$ cat src/rtl/sys_defs.sv
// Shared core definitions: ROB geometry and functional-unit scheduler state encoding.
package sys_defs;

  localparam int SYS_ROB_IDX_W = 5;
  localparam int SYS_ROB_DEPTH = 1 << SYS_ROB_IDX_W;

  typedef enum logic {
    FUS_IDLE = 1'b0,
    FUS_BUSY = 1'b1
  } fus_state_e;

endpackage

$ cat src/rtl/rob_age_pick.sv
// Picks the oldest eligible request by ROB age relative to the head (wrap-aware).
// Ties go to the lower slot index. Purely combinational.
module rob_age_pick #(
  parameter int NUM_REQ   = 2,
  parameter int ROB_IDX_W = 5
) (
  input  logic [NUM_REQ-1:0]           eligible,
  input  logic [NUM_REQ*ROB_IDX_W-1:0] tags,
  input  logic [ROB_IDX_W-1:0]         head,
  output logic [NUM_REQ-1:0]           winner_oh,
  output logic                         any_valid
);

  logic [ROB_IDX_W-1:0] age;
  logic [ROB_IDX_W-1:0] best_age;

  // NOTE: blocking assignments are correct here: this is combinational logic
  // where each loop iteration must see the previous iteration's best_age.
  always_comb begin
    winner_oh = '0;
    any_valid = 1'b0;
    best_age  = '0;
    age       = '0;
    for (int i = 0; i < NUM_REQ; i++) begin
      // Modular subtraction makes the age wrap-aware around the ROB end.
      age = tags[i*ROB_IDX_W +: ROB_IDX_W] - head;
      if (eligible[i] && (!any_valid || age < best_age)) begin
        winner_oh    = '0;
        winner_oh[i] = 1'b1;
        best_age     = age;
        any_valid    = 1'b1;
      end
    end
  end

endmodule

$ cat src/rtl/fu_beq_sched.sv
// Issue scheduler for the branch FU: oldest-ready pick, busy tracking with
// back-to-back issue, squash recovery and a watchdog for a hung FU.
module fu_beq_sched
  import sys_defs::*;
#(
  parameter int NUM_REQ   = 2,
  parameter int ROB_IDX_W = SYS_ROB_IDX_W,
  parameter int TIMEOUT   = 64
) (
  input  logic                         clock,
  input  logic                         reset,
  input  logic                         squash,
  input  logic [NUM_REQ-1:0]           req_valid,
  input  logic [NUM_REQ-1:0]           req_ready,
  input  logic [NUM_REQ*ROB_IDX_W-1:0] req_rob_idx,
  input  logic [ROB_IDX_W-1:0]         rob_head,
  input  logic                         fu_done,
  output logic [NUM_REQ-1:0]           grant,
  output logic                         fu_issue,
  output logic                         fu_busy,
  output logic [ROB_IDX_W-1:0]         issued_rob_idx,
  output logic                         proto_err,
  output logic [15:0]                  issue_cnt
);

  localparam int TMR_W = (TIMEOUT > 1) ? $clog2(TIMEOUT) : 1;
  localparam logic [TMR_W-1:0] TMR_MAX = TMR_W'(TIMEOUT - 1);

  fus_state_e           state_q, state_d;
  logic [TMR_W-1:0]     timer_q, timer_d;
  logic [ROB_IDX_W-1:0] issued_rob_idx_q, issued_rob_idx_d;
  logic                 proto_err_q, proto_err_d;
  logic [15:0]          issue_cnt_q, issue_cnt_d;

  logic [NUM_REQ-1:0]   pick_oh;
  logic                 pick_any;
  logic                 can_issue;
  logic [ROB_IDX_W-1:0] issue_tag;

  rob_age_pick #(
    .NUM_REQ  (NUM_REQ),
    .ROB_IDX_W(ROB_IDX_W)
  ) u_pick (
    .eligible (req_valid & req_ready),
    .tags     (req_rob_idx),
    .head     (rob_head),
    .winner_oh(pick_oh),
    .any_valid(pick_any)
  );

  // The FU is free now, or frees this cycle (back-to-back issue).
  assign can_issue = !reset && !squash && ((state_q == FUS_IDLE) || fu_done);
  assign grant     = can_issue ? pick_oh : '0;
  assign fu_issue  = can_issue && pick_any;

  always_comb begin
    issue_tag = '0;
    for (int i = 0; i < NUM_REQ; i++) begin
      if (pick_oh[i]) issue_tag = req_rob_idx[i*ROB_IDX_W +: ROB_IDX_W];
    end
  end

  always_comb begin
    state_d          = state_q;
    timer_d          = timer_q;
    issued_rob_idx_d = issued_rob_idx_q;
    proto_err_d      = proto_err_q;
    issue_cnt_d      = issue_cnt_q;

    if (fu_issue) issue_cnt_d = issue_cnt_q + 16'd1;

    if (squash) begin
      state_d          = FUS_IDLE;
      timer_d          = '0;
      issued_rob_idx_d = '0;
    end else begin
      unique case (state_q)
        FUS_IDLE: begin
          timer_d = '0;
          if (fu_done) proto_err_d = 1'b1;
          if (fu_issue) begin
            state_d          = FUS_BUSY;
            issued_rob_idx_d = issue_tag;
          end
        end
        FUS_BUSY: begin
          if (fu_issue) begin
            timer_d          = '0;
            issued_rob_idx_d = issue_tag;
          end else if (fu_done) begin
            state_d = FUS_IDLE;
            timer_d = '0;
          end else if (timer_q == TMR_MAX) begin
            state_d     = FUS_IDLE;
            timer_d     = '0;
            proto_err_d = 1'b1;
          end else begin
            timer_d = timer_q + 1'b1;
          end
        end
        default: state_d = FUS_IDLE;
      endcase
    end
  end

  // NOTE: sequential state uses non-blocking assignments so every flop
  // samples its _d value from before the edge.
  always_ff @(posedge clock) begin
    if (reset) begin
      state_q          <= FUS_IDLE;
      timer_q          <= '0;
      issued_rob_idx_q <= '0;
      proto_err_q      <= 1'b0;
      issue_cnt_q      <= '0;
    end else begin
      state_q          <= state_d;
      timer_q          <= timer_d;
      issued_rob_idx_q <= issued_rob_idx_d;
      proto_err_q      <= proto_err_d;
      issue_cnt_q      <= issue_cnt_d;
    end
  end

  assign fu_busy        = (state_q == FUS_BUSY);
  assign issued_rob_idx = issued_rob_idx_q;
  assign proto_err      = proto_err_q;
  assign issue_cnt      = issue_cnt_q;

endmodule

$ cat config.mk
export PLATFORM = asap7
export DESIGN_NAME = fu_beq_sched
export DESIGN_NICKNAME = d
export VERILOG_FILES = /design/src/rtl/sys_defs.sv /design/src/rtl/rob_age_pick.sv /design/src/rtl/fu_beq_sched.sv
export SDC_FILE = /design/constraint.sdc
export NUM_CORES = 1
export LEC_CHECK = 0
export BUFFER_PORTS_ARGS = -buffer_cell BUFx2_ASAP7_75t_R
export CAP_MARGIN = 20
export CORE_MARGIN = 1
export CORE_UTILIZATION = 50
export CORNER = WC
export CTS_CLUSTER_DIAMETER = 50
export DETAILED_ROUTE_END_ITERATION = 10
export HOLD_SLACK_MARGIN = 6.0
export PLACE_DENSITY_LB_ADDON = 0.08
export SLEW_MARGIN = 5
export SYNTH_ARGS = -nofsm -noshare
export SYNTH_HDL_FRONTEND = slang
export SYNTH_SLANG_ARGS = --single-unit
$ cat constraint.sdc
# times in ps, capacitances in fF
create_clock -name clock -period 1290 [get_ports clock]
set_input_delay 193.5 -clock clock [delete_from_list [all_inputs] [get_ports clock]]
set_output_delay 193.5 -clock clock [all_outputs]
set_load 3 [all_outputs]
==> results of run 1 <==
[worst max path at each step]
stage               depth (start not counted)  endpoint
floorplan                                  12  grant[0]
global placement                           13  grant[1]
detailed placement                         13  grant[1]
CTS                                        13  grant[1]
global route                               13  grant[1]
finish                                     13  grant[1]
[cell families after synthesis]
group | after synthesis
and+or+nand+nor | 81
buffers and inverters | 39
AOI/OAI and AO/OA | 36
DFF | 29
xor gates and xnor gates | 13
adders and majority gates | 5
[Yosys cell counts, drive strengths merged]
| library cell | n | share of area (%) |
|---|---|---|
| OA22 | 1 | 0.59 |
| AND3 | 28 | 9.9 |
| AOI22 | 1 | 0.59 |
| OAI21 | 8 | 3.8 |
| OA21 | 1 | 0.41 |
| MAJ | 1 | 0.53 |
| XNOR2 | 10 | 6.5 |
| INV | 36 | 6.4 |
| OR4 | 4 | 1.7 |
| NOR2 | 7 | 2.5 |
| OR5 | 1 | 0.53 |
| AO22 | 1 | 0.53 |
| AOI211 | 1 | 0.71 |
| AOI21 | 1 | 0.47 |
| NAND3 | 1 | 0.65 |
| OA211 | 1 | 0.47 |
| AO221 | 2 | 1.2 |
| NAND2 | 15 | 5.3 |
| FA | 4 | 3.3 |
| AND4 | 1 | 0.41 |
| AO211 | 1 | 0.94 |
| BUF | 3 | 0.88 |
| AO21 | 16 | 5.7 |
| XOR2 | 3 | 1.9 |
| OAI22 | 1 | 0.59 |
| OR2 | 4 | 1.4 |
| DFFHQN | 29 | 34 |
| OR3 | 10 | 3.5 |
| OA31 | 1 | 0.88 |
| AND2 | 10 | 3.5 |
[routing by layer]
layer	up-vias	GRT usage [%]
M6	0	0
M3	83	13.4
M7	-	0
M5	0	3.11
M4	35	3.23
M2	898	13.6
M1	766	-
[sequential cells by signal (all words and copies together) (netlist names)]
name and count:
timer_q 6, proto_err 1, issued_rob_idx 5, fu_busy 1, issue_cnt 16
[placed cells by master, fill, tap and decap left out, types with 2 or more instances in the layout]
master / instances
BUFx2: 53
INVx1: 36
DFFHQNx1: 29
AND3x1: 28
AO21x1: 16
NAND2x1: 15
OR3x1: 10
AND2x2: 10
XNOR2x2: 10
OAI21x1: 8
NOR2x1: 7
OR2x2: 4
FAx1: 4
XOR2x2: 3
OR4x1: 3
AO221x1: 2
BUFx4f: 2
[cell type report]
cell class / instances / area share, %
multi-input combinational: 135 / 47.8
inverter: 36 / 5.20
timing repair buffer: 48 / 11.6
tap: 50 / 4.82
clock buffer: 8 / 2.65
sequential: 29 / 27.9
[report_power, final]
group          switching, uW  leakage, uW  internal (uW)
logic                   4.73        0.295           4.33
registers              0.186       0.0736           21.2
clock network           7.15       0.0127           7.80
total                   12.1        0.381           33.3
[through the flow]
step / cell area (sq um) / setup WS (ps) / hold WS [ps] / utilization [%]
2_1_floorplan: 24.7 / 421 / 75.1 / -
3_3_place_gp: 29.5 / 348 / 78.4 / 62.7
3_5_place_dp: 29.5 / 337 / 79.1 / 62.7
4_1_cts: 30.3 / 337 / 78.7 / 64.4
5_1_grt: 30.3 / 310 / 82.7 / 64.4
6_report: 30.3 / 338 / 77.7 / 64.4
==> flow_summary.ini, run 1 <==
[outcome]
status = finished clean

[yosys]
synth_nets = 230
yosysWarnings = 1
yosys.area_share.simple_pct = 29.5
syn_inst = 203
synth_seq_cells = 29
synth-compound-area-share_pct = 16.8
ys_seq_area_share_pct = 34.2
avgSynthCellArea_sq_um = 0.122
synth-xor-area-share_pct = 8.43
synth_fa_ha_area_share_pct = 3.83
synth_comb_area_leader = simple AND/OR/NAND/NOR gates
synth_cell_types = 31
syn_area_sq_um = 24.7

[clocking]
insertion_delay_ps = 74
cts_setup_buffers = 0
cts_resized = 0
htreeDepth = 2
cts-hold-fix-buffers = 0
clk_pin_slew_worst_paths_ps = 44
cts_sinks = 29
cts_buffers = 5
cts_root_buf = BUFx2
cts_tree = done
cts_buffer_depth = 2

[grt]
grt_pass1_vias = 1728
grt_pass1_wl_um = 697
grt_overflow_total = 0
grt_util_all_layers_pct = 6.80
grt_max_degree = 16

[hold_path]
min_path_cells = 1
min_from = proto_err
whs_endpoint = proto_err
hold_path_class = flip-flop to flip-flop

[placed_design]
io_buffers = 48
hpwlAfterDp_um = 351
gp_congestion = 0.523
dp.cells = 298

[sta]
setup_viol = 0
worst_clock_skew_ps = 6.98
hold_violations = 0
rsz0062_at_grt = false
setup-tns-final_ps = 0
post-route-period-util_pct = 73.8
max_slew_margin_pct = 53.6
min_period_ps = 952
drv_slew = 0
tightest_slew_ps = 148
max_freq_mhz = 1050

[worst_setup_path]
critPathBufInv = 4
crit_path_cell_trace = BUFx2 -> INVx1 -> AND2x2 -> FAx1 -> INVx1 -> FAx1 -> NAND2x1 -> AND3x1 -> OA31x2 -> OAI22x1 -> AO21x1 -> AOI211x1 -> BUFx2
reg2regPathDepth = 7
crit_path_max_incr_delay_ps = 109
slowest_stage = FAx1
arrival_ps = 758
path_class = input port to output port
start_kind = input port
regToRegEndpoint = issue_cnt[15]
reg2reg_setup_slack_ps = 707
r2r-start = issue_cnt[2]
crit_start = req_rob_idx[5]
end_kind = output port
path_delay_family = adder cells
required_ps = 1097
cp_max_fo = 6

[floorplan]
io_pins = 49
die_w_um = 9.03
dieArea_sq_um = 81.6
initial_utilization_pct = 52.6
rows = 25
die_height_um = 9.03
core_area_sq_um = 47.0

[routing]
drt-initial-drc-count = 17
routed_wl_um = 414
topRoutingLayerUsed = M5
wl_per_cell_um = 1.35
route.m3.wl_um = 198
route.m4.wl_um = 38
dr.pass1.iters = 3
wl_m2_um = 154
route.detailed.drc = 0
viasPerCell = 5.82
vias = 1782
ant_nets = 0

[layout]
drive_gt1_share_pct = 35.5
multi_input_comb_area_sq_um = 14.5
num_antenna_cells = 0
final_cells = 306
seqCellArea_sq_um = 8.46
finalNetCount = 282
area_growth_pct = 22.4
fillers = 273

[power]
p_total_uw = 45.8
peakVddDrop_mv = 0.389
p_leak_uw = 0.381
power.density_nw_per_um2 = 1510

[run]
max-cap-violations = 0
No activity file was read; power rests on OpenSTA's default activity.
==> inputs of run 2 (changes only) <==
--- a/config.mk
+++ b/config.mk
@@ -8,7 +8,7 @@
 export BUFFER_PORTS_ARGS = -buffer_cell BUFx2_ASAP7_75t_R
 export CAP_MARGIN = 20
 export CORE_MARGIN = 1
-export CORE_UTILIZATION = 50
+export CORE_UTILIZATION = 49
 export CORNER = WC
 export CTS_CLUSTER_DIAMETER = 50
 export DETAILED_ROUTE_END_ITERATION = 10
==> constraint.sdc (replaced) <==
# times in ps, capacitances in fF
create_clock -name clock -period 860 [get_ports clock]
set_input_delay 129 -clock clock [delete_from_list [all_inputs] [get_ports clock]]
set_output_delay 129 -clock clock [all_outputs]
set_load 3 [all_outputs]
==> flow_summary.ini, run 2 (synthesis results as in run 1) <==
[grt]
m4_usage_pct = 4.01
grt_pass1_vias = 1855
grt_overflow_total = 0
grt_pass1_wl_um = 732
grt_util_all_layers_pct = 7.08
top_usage_layer = M2
m3_usage_pct = 13.2
use_m2_pct = 14.4
grt_max_degree = 16

[worst_setup_path]
arrival_ps = 667
path_delay_family = adder cells
reg2regPathDepth = 7
crit_path_cell_trace = BUFx2 -> INVx1 -> AND2x2 -> FAx1 -> INVx1 -> FAx1 -> NAND2x1 -> AND3x1 -> OA31x2 -> OAI22x1 -> AO21x1 -> OA211x2 -> BUFx2
path_class = input port to output port
end_kind = output port
critPathBufInv = 4
start_kind = input port
crit_path_max_incr_delay_ps = 104
cp_max_fo = 3
slowest_stage = FAx1
required_ps = 731
worst-path-stages = 13

[sta]
rsz0062_at_grt = false
max_freq_mhz = 1260
hold_ws_ps = 78.3
max_slew_margin_pct = 53.0
min_period_ps = 796
setup_slack_ps = 64.1
drv_slew = 0
worst_clock_skew_ps = 8.63
tightest_slew_ps = 150
hold_violations = 0
post-route-period-util_pct = 92.6
setup-tns-final_ps = 0
setup_viol = 0

[routing]
routed_wl_um = 434
ant_nets = 0
wl_per_cell_um = 1.40
drt-initial-drc-count = 15
viasPerCell = 5.99
vias = 1852
route.detailed.drc = 0
dr.pass1.iters = 3

[floorplan]
core_area_sq_um = 49.7
dieArea_sq_um = 82.9
die_height_um = 9.10
initial_utilization_pct = 49.8
die_w_um = 9.10
rows = 26
io_pins = 49

[placed_design]
post-place-ws_ps = 60.7
io_buffers = 48
gp_congestion = 0.523
hpwlAfterDp_um = 361
placed_area_sq_um = 29.6

[clocking]
cts-hold-fix-buffers = 0
cts_tree = done
cts_setup_buffers = 0
htreeDepth = 2
cts_buffers = 5
clk_pin_slew_worst_paths_ps = 40
cts_buffer_depth = 2
cts_resized = 0
cts_root_buf = BUFx2
insertion_delay_ps = 75
cts_sinks = 29

[power]
p_leak_uw = 0.379
p_total_uw = 64.6
power.density_nw_per_um2 = 2140
peakVddDrop_mv = 0.463

[run]
max-cap-violations = 0

[outcome]
status = finished clean

[hold_path]
min_path_cells = 2
hold_path_class = input port to flip-flop

[layout]
fillers = 305
drive_gt1_share_pct = 35.8
finalNetCount = 283
area_growth_pct = 22.2
final_area_sq_um = 30.2
layout_common_cells = 55 x BUFx2, 36 x INVx1, 29 x DFFHQNx1, 28 x AND3x1, 16 x AO21x1
largest_reg_flops = 16
final_common_cell = BUFx2
seqCellArea_sq_um = 8.46
multi_input_comb_area_sq_um = 14.5
num_antenna_cells = 0
run 2: metal layers:
layer / wire length (um) / vias to the layer above
M2: 161 / 967
M7: 0 / -
M1: - / 768
M4: 41 / 34
M3: 204 / 83
M5: 27 / 0
M6: 0 / 0
run 2: worst register-to-register path: stages (launching register included):
cell      delay [ps]
DFFHQNx1         106
OR4x1             74
OR5x2            104
OR4x2             88
OR3x1             60
OR2x2             49
OR4x1             63
NAND2x1           19
run 2: path summary, 6_finish.rpt:
| kind | from | endpoint | slack, ps |
|---|---|---|---|
| worst max-delay path | req_rob_idx[5] | grant[0] | 64 |
| worst min-delay path | reset | proto_err | 78 |
| worst max register to register | issue_cnt[2] | issue_cnt[15] | 271 |
| worst min register to register | proto_err | proto_err | 78 |
run 2: through the flow:
stage / util, % / instances
finish: 60.9 / 309
global route: 60.9 / 309
CTS: 60.9 / 309
detailed placement: 59.6 / 301
global placement: 59.6 / 301
floorplan: - / 203
run 2: layout make-up:
cell class,count,area share [%]
multi-input cells,135,47.9
clock inverters,1,0.241
well taps,52,5.02
inverters,36,5.21
clock buffers,7,1.83
repair buffers,49,11.8
flip-flops and latches,29,28.0
run 2: where the power goes:
| part | leakage, uW | switching [uW] | internal [uW] |
|---|---|---|---|
| Sequential | 0.0736 | 0.292 | 31.8 |
| Combinational | 0.297 | 7.21 | 6.51 |
| Clock | 0.00860 | 10.8 | 7.53 |
| Total | 0.379 | 18.3 | 45.8 |
==> inputs of run 3 (changes only) <==
--- a/config.mk
+++ b/config.mk
@@ -14,6 +14,7 @@
 export DETAILED_ROUTE_END_ITERATION = 10
 export HOLD_SLACK_MARGIN = 6.0
 export PLACE_DENSITY_LB_ADDON = 0.08
+export REMOVE_ABC_BUFFERS = 1
 export SLEW_MARGIN = 5
 export SYNTH_ARGS = -nofsm -noshare
 export SYNTH_HDL_FRONTEND = slang
==> flow_summary.ini, run 3 (synthesis results as in run 1) <==
[outcome]
status = finished clean

[floorplan]
rows = 26
die_w_um = 9.10
die_height_um = 9.10
io_pins = 49
dieArea_sq_um = 82.9
core_area_sq_um = 49.7
initial_utilization_pct = 49.8

[grt]
grt_pass1_wl_um = 751
grt_pass1_vias = 1808
grt_overflow_total = 0
grt_max_degree = 16
grt_util_all_layers_pct = 7.34

[sta]
max_slew_margin_pct = 52.4
max_freq_mhz = 1260
worst_clock_skew_ps = 7.10
setup_viol = 0
post-route-period-util_pct = 92.5
tightest_slew_ps = 152
hold_ws_ps = 75.3
setup-tns-final_ps = 0
rsz0062_at_grt = false
setup_slack_ps = 64.7
drv_slew = 0
min_period_ps = 795
hold_violations = 0

[routing]
viasPerCell = 5.88
drt-initial-drc-count = 33
routed_wl_um = 438
route.detailed.drc = 0
dr.pass1.iters = 3
ant_nets = 0
wl_per_cell_um = 1.42
vias = 1818

[power]
p_leak_uw = 0.383
peakVddDrop_mv = 0.575
p_total_uw = 68.4
power.density_nw_per_um2 = 2250

[layout]
finalNetCount = 283
num_antenna_cells = 0
seqCellArea_sq_um = 8.46
largest_reg_flops = 16
multi_input_comb_area_sq_um = 14.5
final_common_cell = BUFx2
fillers = 296
layout_common_cells = 54 x BUFx2, 36 x INVx1, 29 x DFFHQNx1, 28 x AND3x1, 16 x AO21x1
drive_gt1_share_pct = 35.8
area_growth_pct = 22.9
final_area_sq_um = 30.4

[clocking]
cts-hold-fix-buffers = 0
insertion_delay_ps = 75
cts_sinks = 29
cts_buffer_depth = 2
cts_tree = done
clk_pin_slew_worst_paths_ps = 43
cts_buffers = 5
cts_setup_buffers = 0
cts_root_buf = BUFx2
cts_resized = 0
htreeDepth = 2

[run]
max-cap-violations = 0

[worst_setup_path]
end_kind = output port
start_kind = input port
path_class = input port to output port
cp_max_fo = 3
required_ps = 731
arrival_ps = 666

[placed_design]
hpwlAfterDp_um = 361
io_buffers = 48
gp_congestion = 0.520
placed_area_sq_um = 29.6
post-place-ws_ps = 60.9

[hold_path]
hold_path_class = input port to flip-flop
run 3: cell types whose count changed in the layout (fill, tap and decap cells not counted), sizes merged:
| cell | before | now |
|---|---|---|
| BUF | 56 | 57 |
| INV | 37 | 36 |
run 3: path summary, 6_finish.rpt:
path | startpoint | endpoint | slack [ps] | depth (start not counted)
worst max register to register | issue_cnt[2] | issue_cnt[15] | 274 | 7
worst min-delay path | reset | proto_err | 75 | 2
worst min register to register | proto_err | proto_err | 79 | 1
worst max-delay path | req_rob_idx[5] | grant[0] | 65 | 13
run 3: routing by layer:
layer  vias up  wire length, um  GRT usage [%]
M6           0                0              0
M4          29               52           4.52
M7           -                0              0
M2         922              164           15.1
M5           0               26           3.01
M1         768                -              -
M3          99              194           13.5
run 3: stage by stage:
stage,utilization (%),cells
final,61.2,309
after global routing,61.2,309
after CTS,61.2,309
after detailed placement,59.6,301
after global placement,59.6,301
after floorplan,-,200
run 3: cell type report:
| type | count | share of cell area (%) |
|---|---|---|
| Tap cell | 52 | 4.99 |
| Inverter | 36 | 5.18 |
| Timing Repair Buffer | 49 | 11.8 |
| Sequential cell | 29 | 27.8 |
| Multi-Input combinational cell | 135 | 47.6 |
| Clock buffer | 8 | 2.64 |
run 3: critical path: stages:
cell	delay, ps
BUFx2	24
INVx1	16
AND2x2	34
FAx1	56
INVx1	36
FAx1	103
NAND2x1	38
AND3x1	40
OA31x2	42
OAI22x1	20
AO21x1	39
OA211x2	50
BUFx2	39
run 3: power breakdown:
part           switching (uW)  internal (uW)  total [uW]
combinational            7.17           6.51        14.0
sequential              0.285           31.8        32.2
clock                    10.6           11.7        22.3
